**config.mk**
```make
export PLATFORM = asap7
export DESIGN_NAME = intr_csr_ctrl_flat
export DESIGN_NICKNAME = d
export VERILOG_FILES = /design/src/rtl/csr_pkg.sv /design/src/rtl/intr_csr_ctrl_if.sv /design/src/rtl/intr_edge.sv /design/src/rtl/intr_csr_ctrl.sv /design/src/flat_wrapper.sv
export SDC_FILE = /design/constraint.sdc
export NUM_CORES = 1
export LEC_CHECK = 0
export ABC_AREA = 1
export BUFFER_PORTS_ARGS = -buffer_cell BUFx4_ASAP7_75t_R
export CORE_ASPECT_RATIO = 1.5
export CORE_MARGIN = 2.5
export CORE_UTILIZATION = 51
export CORNER = BC
export CTS_BUF_LIST = BUFx16f_ASAP7_75t_R
export DETAILED_ROUTE_END_ITERATION = 12
export PLACE_DENSITY_LB_ADDON = 0.3
export SYNTH_ARGS = -nofsm -noshare
export SYNTH_HDL_FRONTEND = slang
export SYNTH_HIERARCHICAL = 1
export SYNTH_MINIMUM_KEEP_SIZE = 0
export SYNTH_SLANG_ARGS = --single-unit
```
**constraint.sdc**
```tcl
# times in ps, capacitances in fF
create_clock -name CLK -period 280 [get_ports CLK]
set_clock_uncertainty 10 [all_clocks]
set_input_delay 70 -clock CLK [delete_from_list [all_inputs] [get_ports CLK]]
set_output_delay 70 -clock CLK [all_outputs]
set_load 1 [all_outputs]
```
**src/rtl/csr_pkg.sv**
```systemverilog
// csr_pkg: shared constants and types for the machine-mode trap controller.
//   - CSR addresses (mstatus/mtvec/mepc/mcause)
//   - mcause value written on external-interrupt trap entry
//   - MIE/MPIE bit positions inside mstatus
//   - PC-source select encodings (0..5; 4 = MTVEC, 5 = MEPC)
//   - trap FSM state enum
package csr_pkg;

    localparam logic [11:0] CSR_MSTATUS = 12'h300;
    localparam logic [11:0] CSR_MTVEC   = 12'h305;
    localparam logic [11:0] CSR_MEPC    = 12'h341;
    localparam logic [11:0] CSR_MCAUSE  = 12'h342;

    // Machine external interrupt cause (interrupt bit set, code 11).
    localparam logic [31:0] MCAUSE_MEXT = 32'h8000_000B;

    localparam int MIE_BIT  = 3;
    localparam int MPIE_BIT = 7;

    // Word alignment mask for mtvec/mepc (low two bits always read 0).
    localparam logic [31:0] ALIGN_MASK = 32'hFFFF_FFFC;

    localparam logic [2:0] PC_SEL_NEXT  = 3'd0;
    localparam logic [2:0] PC_SEL_JALR  = 3'd1;
    localparam logic [2:0] PC_SEL_BRN   = 3'd2;
    localparam logic [2:0] PC_SEL_JAL   = 3'd3;
    localparam logic [2:0] PC_SEL_MTVEC = 3'd4;
    localparam logic [2:0] PC_SEL_MEPC  = 3'd5;

    typedef enum logic [1:0] {
        ST_IDLE = 2'd0,
        ST_TRAP = 2'd1,
        ST_RET  = 2'd2
    } trap_state_e;

endpackage

```
**src/rtl/intr_csr_ctrl_if.sv**
```systemverilog
// intr_csr_ctrl_if: bundle between the control unit / CSR datapath (master)
// and the trap controller (slave).
//   master drives : INTR, INSTR_DONE, MRET, PC, PC_SEL_IN, CSR_WE, CSR_ADDR, CSR_WD
//   slave drives  : CSR_RD, PC_SEL, MTVEC, MEPC, INT_ACK, STATE (FSM debug view)
//
// Signalling: there is no valid/ready pair here. INSTR_DONE is a one-cycle
// strobe marking an instruction boundary; MRET is only meaningful in a cycle
// where INSTR_DONE is high. CSR_WE is a single-cycle write command that is
// always accepted (no back-pressure). INT_ACK and the PC_SEL override last
// exactly one cycle.
interface intr_csr_ctrl_if;
    import csr_pkg::*;

    logic        INTR;
    logic        INSTR_DONE;
    logic        MRET;
    logic [31:0] PC;
    logic [2:0]  PC_SEL_IN;
    logic        CSR_WE;
    logic [11:0] CSR_ADDR;
    logic [31:0] CSR_WD;
    logic [31:0] CSR_RD;
    logic [2:0]  PC_SEL;
    logic [31:0] MTVEC;
    logic [31:0] MEPC;
    logic        INT_ACK;
    trap_state_e STATE;

    modport master (
        output INTR, INSTR_DONE, MRET, PC, PC_SEL_IN, CSR_WE, CSR_ADDR, CSR_WD,
        input  CSR_RD, PC_SEL, MTVEC, MEPC, INT_ACK, STATE
    );

    modport slave (
        input  INTR, INSTR_DONE, MRET, PC, PC_SEL_IN, CSR_WE, CSR_ADDR, CSR_WD,
        output CSR_RD, PC_SEL, MTVEC, MEPC, INT_ACK, STATE
    );

endinterface

```
**src/rtl/intr_edge.sv**
```systemverilog
// intr_edge: registers the external interrupt level and produces a one-cycle
// pulse on its rising edge.
// Configuration macro: INTR_SYNC_EN -- when defined, INTR first passes through
// a two-flop synchronizer (adds two cycles of latency).
// Ports:
//   clk_i   core clock
//   rst_i   asynchronous active-high reset
//   intr_i  raw interrupt level
//   pulse_o one-cycle rising-edge pulse
module intr_edge (
    input  logic clk_i,
    input  logic rst_i,
    input  logic intr_i,
    output logic pulse_o
);

    logic intr_src;
    logic intr_q;
    logic intr_prev_q;

`ifdef INTR_SYNC_EN
    logic sync1_q;
    logic sync2_q;

    always_ff @(posedge clk_i or posedge rst_i) begin
        if (rst_i) begin
            sync1_q <= 1'b0;
            sync2_q <= 1'b0;
        end else begin
            sync1_q <= intr_i;
            sync2_q <= sync1_q;
        end
    end

    assign intr_src = sync2_q;
`else
    assign intr_src = intr_i;
`endif

    always_ff @(posedge clk_i or posedge rst_i) begin
        if (rst_i) begin
            intr_q      <= 1'b0;
            intr_prev_q <= 1'b0;
        end else begin
            intr_q      <= intr_src;
            intr_prev_q <= intr_q;
        end
    end

    assign pulse_o = intr_q & ~intr_prev_q;

endmodule

```
**src/rtl/intr_csr_ctrl.sv**
```systemverilog
// intr_csr_ctrl: machine-mode trap controller. Owns mstatus (MIE/MPIE), mtvec,
// mepc and mcause, latches the external interrupt as "pending", and overrides
// the PC-source select for one cycle on trap entry (MTVEC) or mret (MEPC).
// Configuration macro: INTR_SYNC_EN (see intr_edge).
// Parameters:
//   RESET_MTVEC  mtvec value after reset
// Ports:
//   CLK, RST     core clock, asynchronous active-high reset
//   bus (slave)  control/CSR/PC-mux signals, see intr_csr_ctrl_if
module intr_csr_ctrl
    import csr_pkg::*;
#(
    parameter logic [31:0] RESET_MTVEC = 32'h0000_0000
) (
    input  logic           CLK,
    input  logic           RST,
    intr_csr_ctrl_if.slave bus
);

    trap_state_e state_q, state_d;
    logic        mie_q, mie_d;
    logic        mpie_q, mpie_d;
    logic        pend_q, pend_d;
    logic [31:0] mtvec_q, mtvec_d;
    logic [31:0] mepc_q, mepc_d;
    logic [31:0] mcause_q, mcause_d;
    logic        intr_pulse;
    logic [2:0]  pc_sel;
    logic        int_ack;
    logic [31:0] csr_rd;

    intr_edge u_intr_edge (
        .clk_i   (CLK),
        .rst_i   (RST),
        .intr_i  (bus.INTR),
        .pulse_o (intr_pulse)
    );

    // FSM: state register
    always_ff @(posedge CLK or posedge RST) begin
        if (RST) state_q <= ST_IDLE;
        else     state_q <= state_d;
    end

    // FSM: next state. TRAP and RET last one cycle; an enabled pending
    // interrupt beats mret at the same boundary.
    always_comb begin
        state_d = ST_IDLE;
        if (state_q == ST_IDLE && bus.INSTR_DONE) begin
            if (pend_q && mie_q) state_d = ST_TRAP;
            else if (bus.MRET)   state_d = ST_RET;
        end
    end

    // FSM: outputs
    always_comb begin
        pc_sel  = bus.PC_SEL_IN;
        int_ack = 1'b0;
        case (state_q)
            ST_TRAP: begin
                pc_sel  = PC_SEL_MTVEC;
                int_ack = 1'b1;
            end
            ST_RET:  pc_sel = PC_SEL_MEPC;
            default: ;
        endcase
    end

    // CSR next state. Software writes are applied first so the FSM's trap/
    // return side effects override them for mstatus and mepc.
    always_comb begin
        mie_d    = mie_q;
        mpie_d   = mpie_q;
        mtvec_d  = mtvec_q;
        mepc_d   = mepc_q;
        mcause_d = mcause_q;

        if (bus.CSR_WE) begin
            case (bus.CSR_ADDR)
                CSR_MSTATUS: begin
                    mie_d  = bus.CSR_WD[MIE_BIT];
                    mpie_d = bus.CSR_WD[MPIE_BIT];
                end
                CSR_MTVEC: mtvec_d = bus.CSR_WD & ALIGN_MASK;
                CSR_MEPC:  mepc_d  = bus.CSR_WD & ALIGN_MASK;
                default: ;
            endcase
        end

        if (state_q == ST_TRAP) begin
            mepc_d   = bus.PC & ALIGN_MASK;
            mpie_d   = mie_q;
            mie_d    = 1'b0;
            mcause_d = MCAUSE_MEXT;
        end else if (state_q == ST_RET) begin
            mie_d  = mpie_q;
            mpie_d = 1'b1;
        end

        // A new edge in the trap cycle must not be lost.
        pend_d = (pend_q && state_q != ST_TRAP) || intr_pulse;
    end

    always_ff @(posedge CLK or posedge RST) begin
        if (RST) begin
            mie_q    <= 1'b0;
            mpie_q   <= 1'b0;
            pend_q   <= 1'b0;
            mtvec_q  <= RESET_MTVEC & ALIGN_MASK;
            mepc_q   <= 32'h0;
            mcause_q <= 32'h0;
        end else begin
            mie_q    <= mie_d;
            mpie_q   <= mpie_d;
            pend_q   <= pend_d;
            mtvec_q  <= mtvec_d;
            mepc_q   <= mepc_d;
            mcause_q <= mcause_d;
        end
    end

    always_comb begin
        csr_rd = 32'h0;
        case (bus.CSR_ADDR)
            CSR_MSTATUS: begin
                csr_rd[MIE_BIT]  = mie_q;
                csr_rd[MPIE_BIT] = mpie_q;
            end
            CSR_MTVEC:  csr_rd = mtvec_q;
            CSR_MEPC:   csr_rd = mepc_q;
            CSR_MCAUSE: csr_rd = mcause_q;
            default: ;
        endcase
    end

    assign bus.CSR_RD  = csr_rd;
    assign bus.PC_SEL  = pc_sel;
    assign bus.INT_ACK = int_ack;
    assign bus.MTVEC   = mtvec_q;
    assign bus.MEPC    = mepc_q;
    assign bus.STATE   = state_q;

endmodule

```
**src/flat_wrapper.sv**
```systemverilog
// flat-port wrapper written by rule: the top's interface ports become plain ports
module intr_csr_ctrl_flat import csr_pkg::*;
#(
    parameter logic [31:0] RESET_MTVEC = 32'h0000_0000
)
  (CLK, RST, bus_INTR, bus_INSTR_DONE, bus_MRET, bus_PC, bus_PC_SEL_IN, bus_CSR_WE, bus_CSR_ADDR, bus_CSR_WD, bus_CSR_RD, bus_PC_SEL, bus_MTVEC, bus_MEPC, bus_INT_ACK, bus_STATE);
  intr_csr_ctrl_if bus_i ();
  input  logic CLK;
  input  logic RST;
  input wire logic [$bits(bus_i.INTR)-1:0] bus_INTR;
  input wire logic [$bits(bus_i.INSTR_DONE)-1:0] bus_INSTR_DONE;
  input wire logic [$bits(bus_i.MRET)-1:0] bus_MRET;
  input wire logic [$bits(bus_i.PC)-1:0] bus_PC;
  input wire logic [$bits(bus_i.PC_SEL_IN)-1:0] bus_PC_SEL_IN;
  input wire logic [$bits(bus_i.CSR_WE)-1:0] bus_CSR_WE;
  input wire logic [$bits(bus_i.CSR_ADDR)-1:0] bus_CSR_ADDR;
  input wire logic [$bits(bus_i.CSR_WD)-1:0] bus_CSR_WD;
  output wire logic [$bits(bus_i.CSR_RD)-1:0] bus_CSR_RD;
  output wire logic [$bits(bus_i.PC_SEL)-1:0] bus_PC_SEL;
  output wire logic [$bits(bus_i.MTVEC)-1:0] bus_MTVEC;
  output wire logic [$bits(bus_i.MEPC)-1:0] bus_MEPC;
  output wire logic [$bits(bus_i.INT_ACK)-1:0] bus_INT_ACK;
  output wire logic [$bits(bus_i.STATE)-1:0] bus_STATE;
  assign bus_i.INTR = bus_INTR;
  assign bus_i.INSTR_DONE = bus_INSTR_DONE;
  assign bus_i.MRET = bus_MRET;
  assign bus_i.PC = bus_PC;
  assign bus_i.PC_SEL_IN = bus_PC_SEL_IN;
  assign bus_i.CSR_WE = bus_CSR_WE;
  assign bus_i.CSR_ADDR = bus_CSR_ADDR;
  assign bus_i.CSR_WD = bus_CSR_WD;
  assign bus_CSR_RD = bus_i.CSR_RD;
  assign bus_PC_SEL = bus_i.PC_SEL;
  assign bus_MTVEC = bus_i.MTVEC;
  assign bus_MEPC = bus_i.MEPC;
  assign bus_INT_ACK = bus_i.INT_ACK;
  assign bus_STATE = bus_i.STATE;
  intr_csr_ctrl #(.RESET_MTVEC(RESET_MTVEC)) u_core (.CLK(CLK), .RST(RST), .bus(bus_i));
endmodule
```
==> results of run 1 <==
-- final cells by class --
class / instances / area [um2]
multi-input cells: 303 / 31.7
flip-flops and latches: 68 / 25.8
fillers: 571 / 25.7
repair buffers: 210 / 22.8
inverters: 85 / 3.88
tie cells: 72 / 3.15
clock buffers: 9 / 2.89
well taps: 98 / 2.86
clock inverters: 7 / 0.510
-- flip-flops by register name (all words and copies together) (netlist names) --
signal	count
u_core/bus.MEPC	30
u_core/bus.MTVEC	30
u_core/bus.STATE	2
u_core/mcause_q	1
u_core/mie_q	1
u_core/mpie_q	1
u_core/pend_q	1
u_core/u_intr_edge/intr_prev_q	1
u_core/u_intr_edge/intr_q	1
-- worst max-delay path by stage --
stage | endpoint | startpoint | cells past startpoint | slack, ps
global route | bus_INT_ACK | u_core/bus.STATE[0] | 5 | -5
CTS | bus_CSR_RD[11] | bus_CSR_ADDR[8] | 9 | -6
global placement | bus_CSR_RD[23] | bus_CSR_ADDR[8] | 9 | -4
detailed placement | bus_CSR_RD[11] | bus_CSR_ADDR[8] | 9 | -6
finish | bus_INT_ACK | u_core/bus.STATE[0] | 5 | -8
floorplan | bus_CSR_RD[14] | bus_CSR_ADDR[10] | 8 | 16
-- cell usage after synthesis --
cell type | count | share of area, %
AOI21x1 | 2 | 0.37
NAND2x1 | 113 | 16
AND4x1 | 2 | 0.32
TIELOx1 | 1 | 0.069
AOI22x1 | 1 | 0.23
OAI21x1 | 61 | 11
INVx1 | 81 | 5.6
AO21x1 | 33 | 4.6
BUFx6f | 2 | 0.46
NOR3x1 | 3 | 0.76
BUFx2 | 24 | 2.8
OA21x2 | 2 | 0.32
NOR2x1 | 13 | 1.8
AND2x2 | 2 | 0.28
BUFx3 | 8 | 1.1
INVx2 | 4 | 0.37
AND3x1 | 31 | 4.3
DFFASRHQNx1 | 68 | 41
OR2x2 | 1 | 0.14
OA211x2 | 1 | 0.18
BUFx4f | 1 | 0.18
AND2x4 | 1 | 0.23
TIEHIx1 | 2 | 0.14
NAND3x1 | 2 | 0.51
AO22x1 | 27 | 5.6
NAND2x2 | 4 | 0.92
NOR2x2 | 4 | 0.92
-- layer usage --
layer	GRT usage (%)	vias up	routed length [um]
M3	16.2	402	926
M4	5.10	120	272
M6	0	2	0
M1	-	1995	-
M5	6.52	2	239
M2	13.9	2759	491
M7	0	-	1
-- worst reg2reg max path, stage by stage (launching register included) --
cell	delay, ps
DFFASRHQNx1	44
INVx2	21
NAND2x2	16
INVx2	10
BUFx6f	22
AOI21x1	55
BUFx6f	25
NAND2x1	21
NAND2x1	9
-- cell families after synthesis --
logic type / count (synthesis)
AND/OR/NAND/NOR: 176
flip-flops: 68
buffers and inverters: 120
other: 3
AO/OA/AOI/OAI: 127
-- power breakdown --
part | internal [mW] | switching [mW]
Combinational | 0.318 | 0.376
Clock | 0.302 | 0.174
Sequential | 0.456 | 0.0329
-- what timing repair did --
action,CTS,global route
gates resized for setup,15,100
setup buffers,1,2
cloned,0,5
setup endpoints to repair,33,35
pin swaps,1,31
==> reports/metrics.cfg, run 1 <==
[status]
status=complete, but fails checks
violations=setup timing

[synthesis]
syn_avg_cell_area_um2=0.128
synth_comb_area_leader=simple AND/OR/NAND/NOR gates
yosys.area_share.simple_pct=25.9
synthXorXnorAreaFrac_pct=0
ys_seq_area_share_pct=40.9
ys_ff_latch=68
synth_compound_area_share_pct=22.6
synth_cells=494
synth_fa_ha_area_share_pct=0
syn-cell-area_um2=63.1
ys_types=27
ys_warn_count=34

[min_path]
worstHoldStart=bus_INTR
hold_depth=1
hold_path.class=in -> reg
hold-path-endpoint=u_core/u_intr_edge/intr_q

[global_routing]
overflow=0
grt_pass1_wl_um=2770
grt_pass1_vias=5090
grt_max_degree=35
grt_usage_pct=8.42

[place]
portBuffers=178
dp_hpwl_um=1520
post-place-ws_ps=-6.08
place_congestion=0.547
dpl_cell_area_um2=86.9
place_inst=828

[worst_setup_path]
slowest_delay_ps=44
critPathTopFamily=buffers and inverters
slowest_stage=DFFASRHQNx1
start_kind=register
r2r_cells=8
rrSetupSlack_ps=31
cp_max_fo=34
crit_chain=INVx2 -> NAND2x2 -> INVx2 -> BUFx6f -> BUFx4f
path_common_cell=INVx2
crit_required_ps=200
r2r-start=u_core/bus.STATE[0]
arrival_ps=208
worstSetupPathType=reg -> out
rr_endpoint=u_core/bus.MEPC[11]
cp-end-kind=output pin
crit_buf_inv=4

[detailed_routing]
drtPass1Iterations=4
vias=5280
antenna_left=0
wl_per_cell_um=2.27
wl_um=1930
vias_per_cell=6.20
drc=0
drt_iter0_drc=175

[clock_tree]
h-tree-depth=3
cts_tree=done
clk_pin_slew_ps=10
cts_root_buffer=BUFx16f
cts-buffers-inserted=9
cts.sinks=68
clockBufferDepth=2
postCtsHoldBufs=0
clk_latency_ps=38

[final_layout]
fin_area_um2=93.6
layout.cells.non_filler=852
final_nets=834
drive_above_1_share_pct=38.2
syn_to_final_growth_pct=48.3
layout_commonest_cell=BUFx4
diodes=0
final_cell_mix=138 x BUFx4, 109 x NAND2x1, 76 x INVx1, 68 x DFFASRHQNx1, 68 x TIEHIx1
final_core_util_pct=78.4

[timing]
setup_slack_ps=-8.35
setup_tns_ps=-8.35
rsz0062_at_grt=yes
worstMarginPinSlew_ps=105
fin_crit_ps=288
maxSlewViolCount=0
holdWs_ps=25.8
hold_viol_final=0
period_share_pct=103
setup_viol=1
relSlewSlack_pct=67.1
clock.fmax_mhz=3470

[power]
p_leak_nw=65.1
vdd_drop_max_uv=6620
total_power_mw=1.66
power_density_nw_per_um2=17700

[job]
drv_cap=0

[die]
dieArea_um2=262
start_util_pct=52.9
die_x_um=14.1
io_pins=187
core_area_um2=119
num_rows=49
die_y_um=18.6

No activity file was read; power rests on OpenSTA's default activity.
==> run 2: changes to the inputs <==
Clock period 280 ps to 270 ps, I/O delays scaled along.
==> reports/metrics.cfg, run 2 (synthesized netlist as in run 1, its figures left out) <==
[status]
status=complete, but fails checks
violations=setup timing

[timing]
maxSlewViolCount=0
rsz0062_at_grt=yes
holdWs_ps=24.0
setup_viol=23
fin_crit_ps=274
setup_slack_ps=-4.14
clock.fmax_mhz=3650
hold_viol_final=0
worstMarginPinSlew_ps=78.8
relSlewSlack_pct=75.4
period_share_pct=102

[final_layout]
drive_above_1_share_pct=38.8
layout_commonest_cell=BUFx4
final_cell_mix=136 x BUFx4, 107 x NAND2x1, 78 x INVx1, 68 x DFFASRHQNx1, 68 x TIEHIx1
syn_to_final_growth_pct=50.6
layout.cells.non_filler=861
seqCellArea_um2=25.8
diodes=0
multi_input_area_um2=31.7
final_nets=843
fillers=572
fin_area_um2=95.0

[global_routing]
overflow=0
grt_pass1_wl_um=2940
grt_max_degree=35
grt_pass1_vias=5374
grt_usage_pct=9.06

[detailed_routing]
wl_um=2000
drt_iter0_drc=59
drc=0
antenna_left=0
wl_per_cell_um=2.32
vias_per_cell=6.25
drtPass1Iterations=4
vias=5382

[place]
post-place-ws_ps=-11.2
dp_hpwl_um=1520
dpl_cell_area_um2=87.4
place_inst=833
portBuffers=178
place_congestion=0.556

[worst_setup_path]
cp_max_fo=8
start_kind=input port
cp-end-kind=output pin
worstSetupPathType=in -> out
crit_required_ps=193
arrival_ps=197

[clock_tree]
clk_pin_slew_ps=9
h-tree-depth=3
clockBufferDepth=2
cts_tree=done
cts-buffers-inserted=9
cts_root_buffer=BUFx16f
cts.sinks=68
clk_latency_ps=38

[die]
die_y_um=18.6
num_rows=49
start_util_pct=52.9
dieArea_um2=262
die_x_um=14.1
core_area_um2=119
io_pins=187

[power]
clkPwrFrac_pct=28.2
p_leak_nw=67.4
netSwitchingFraction_pct=35.1
power_density_nw_per_um2=18200
switchingPower_mw=0.608
vdd_drop_max_uv=6550
p_int_mw=1.12
comb_power_share_pct=42.4
sequentialPowerShare_pct=29.4

[job]
drv_cap=0

[min_path]
hold_path.class=in -> reg

## run 2: layout make-up
type                    count  share of cell area [%]
multi-input cells         303                    33.4
clock buffers               9                    3.04
flip-flops and latches     68                    27.1
repair buffers            219                    25.6
tie cells                  72                    3.31
inverters                  85                    4.08
well taps                  98                    3.01
clock inverters             7                   0.460
## run 2: power by group through the flow
| stage | clock, mW | sequential, mW | combinational (mW) |
|---|---|---|---|
| floorplan | 0 | 0.511 | 0.456 |
| global route | 0.502 | 0.511 | 0.767 |
| CTS | 0.488 | 0.508 | 0.730 |
| global placement | 0 | 0.511 | 0.706 |
| finish | 0.488 | 0.509 | 0.734 |
| detailed placement | 0 | 0.513 | 0.713 |
## run 2: what timing repair did
item | in CTS | in global routing
hold buffers | 0 | 0
gates resized for setup | 120 | 14
cloned | 5 | 0
setup endpoints to repair | 32 | 35
setup buffers | 6 | 1
pin swaps | 44 | 21
## run 2: metal layers
metal  track usage, %  vias up  wire (um)
M6                  0        0          0
M7                  0        -          0
M1                  -     2013          -
M3               19.0      404        998
M4               4.52      142        235
M5               6.11        0        227
M2               14.7     2823        539
## run 2: through the flow
| step | setup TNS (ps) | utilization [%] | power, mW |
|---|---|---|---|
| 6_report | -46.5 | 79.7 | 1.73 |
| 5_1_grt | -181 | 79.7 | 1.78 |
| 4_1_cts | -31.7 | 79.2 | 1.73 |
| 3_5_place_dp | -277 | 73.2 | 1.23 |
| 3_3_place_gp | -237 | 73.2 | 1.22 |
| 2_1_floorplan | 0 | - | 0.966 |
## run 2: path summary, 6_finish.rpt
kind,start,to,slack [ps],cells past startpoint
max in group asynchronous,RST,u_core/bus.MTVEC[31],146,3
setup / recovery,bus_CSR_ADDR[9],bus_CSR_RD[22],-4,9
hold reg to reg,u_core/bus.MTVEC[17],u_core/bus.MTVEC[17],28,1
hold / removal,bus_INTR,u_core/u_intr_edge/intr_q,24,1
setup reg to reg,u_core/bus.STATE[1],u_core/bus.MEPC[11],58,7
min in group asynchronous,RST,u_core/u_intr_edge/intr_q,24,2
## run 2: worst max-delay path, cell delays in order
cell	delay (ps)
BUFx12f	10
AND2x4	14
NAND2x2	13
NOR2x2	12
NAND2x2	13
INVx3	12
BUFx6f	17
AO22x2	21
BUFx6f	12
==> run 3: changes to the inputs <==
Settings changed: PLACE_DENSITY set to 0.91, PLACE_DENSITY_LB_ADDON 0.3 to unset.
==> reports/metrics.cfg, run 3 (synthesized netlist as in run 1, its figures left out) <==
[global_routing]
grt_usage_pct=9.07
grt_pass1_wl_um=2960
overflow=0
grt_max_degree=48
grt_pass1_vias=5359

[status]
status=complete, but fails checks
violations=setup timing

[die]
core_area_um2=119
die_y_um=18.6
num_rows=49
die_x_um=14.1
start_util_pct=52.9
dieArea_um2=262
io_pins=187

[timing]
holdWs_ps=23.9
fin_crit_ps=274
clock.fmax_mhz=3650
setup_tns_ps=-44.1
period_share_pct=101
maxSlewViolCount=0
rsz0062_at_grt=yes
relSlewSlack_pct=73.1
worstMarginPinSlew_ps=86.0
hold_viol_final=0
setup_slack_ps=-4.02
setup_viol=21

[final_layout]
final_cell_mix=137 x BUFx4, 109 x NAND2x1, 75 x INVx1, 68 x DFFASRHQNx1, 68 x TIEHIx1
diodes=0
layout_commonest_cell=BUFx4
fillers=494
drive_above_1_share_pct=38.7
fin_area_um2=94.4
syn_to_final_growth_pct=49.6
multi_input_area_um2=31.6
final_nets=840
seqCellArea_um2=25.8

[detailed_routing]
vias=5479
wl_per_cell_um=2.38
m4WireLength_um=246
antenna_left=0
drc=0
vias_per_cell=6.39
drtPass1Iterations=4
drt_iter0_drc=88
routedLengthm2_um=521
wl_um=2040
wl_m3_um=1030

[job]
drv_cap=0

[clock_tree]
cts_tree=done
postCtsHoldBufs=0
clockBufferDepth=2
clk_pin_slew_ps=9
clk_latency_ps=38
cts.sinks=68
cts-buffers-inserted=9
cts_root_buffer=BUFx16f
h-tree-depth=3

[worst_setup_path]
start_kind=input port
cp-end-kind=output pin
worstSetupPathType=in -> out
arrival_ps=197
cp_max_fo=2
crit_required_ps=193

[place]
place_congestion=0.587
portBuffers=178
dpl_cell_area_um2=87.2
dp_hpwl_um=1570

[power]
vdd_drop_max_uv=6750
power_density_nw_per_um2=18300
total_power_mw=1.73
p_leak_nw=66.5

[min_path]
hold_path.class=in -> reg

## run 3: worst paths after layout
path,startpoint,to,slack [ps],cells past startpoint
max in group asynchronous,RST,u_core/bus.MEPC[7],145,3
min in group asynchronous,RST,u_core/u_intr_edge/intr_q,24,2
hold / removal,bus_INTR,u_core/u_intr_edge/intr_q,24,1
hold reg to reg,u_core/bus.MTVEC[25],u_core/bus.MTVEC[25],28,1
setup reg to reg,u_core/bus.STATE[0],u_core/bus.MEPC[15],50,8
setup / recovery,bus_CSR_ADDR[2],bus_CSR_RD[3],-4,10
## run 3: cell type report
| type | count | area share (%) |
|---|---|---|
| clock buffer | 9 | 3.06 |
| sequential | 68 | 27.3 |
| tie | 72 | 3.34 |
| clock inverter | 7 | 0.463 |
| tap | 98 | 3.03 |
| inverter | 85 | 4.17 |
| multi-input combinational | 303 | 33.5 |
| timing repair buffer | 216 | 25.2 |
## run 3: layer usage
layer	track usage, %	up-vias
M3	18.8	443
M6	0	0
M7	0	-
M4	4.20	145
M5	6.86	2
M1	-	2008
M2	14.7	2881
## run 3: timing repair
action | in CTS | in global routing
resized for setup | 60 | 73
pin swaps | 6 | 32
hold endpoints to repair | 0 | 0
setup endpoints to repair | 34 | 34
gates cloned | 3 | 1
setup buffers | 4 | 1
## run 3: critical path, cell delays in order
cell,delay [ps]
BUFx4,17
NOR2x2,9
BUFx3,14
NAND2x1,13
INVx1,10
NAND2x1,14
NOR2x1,11
NOR2x1,11
NAND2x1,8
BUFx4,19
## run 3: power breakdown
part / switching [mW] / total, mW / internal (mW)
clock network: 0.177 / 0.488 / 0.311
registers: 0.0352 / 0.508 / 0.473
logic: 0.399 / 0.736 / 0.336
## run 3: per-stage QoR
stage	utilization [%]	cells	worst slack [ps]
after global routing	79.1	858	-8.79
after CTS	77.5	856	-3.45
final	79.1	858	-4.02
after global placement	73.1	833	-7.50
after detailed placement	73.1	833	-9.40
after floorplan	-	563	11.3
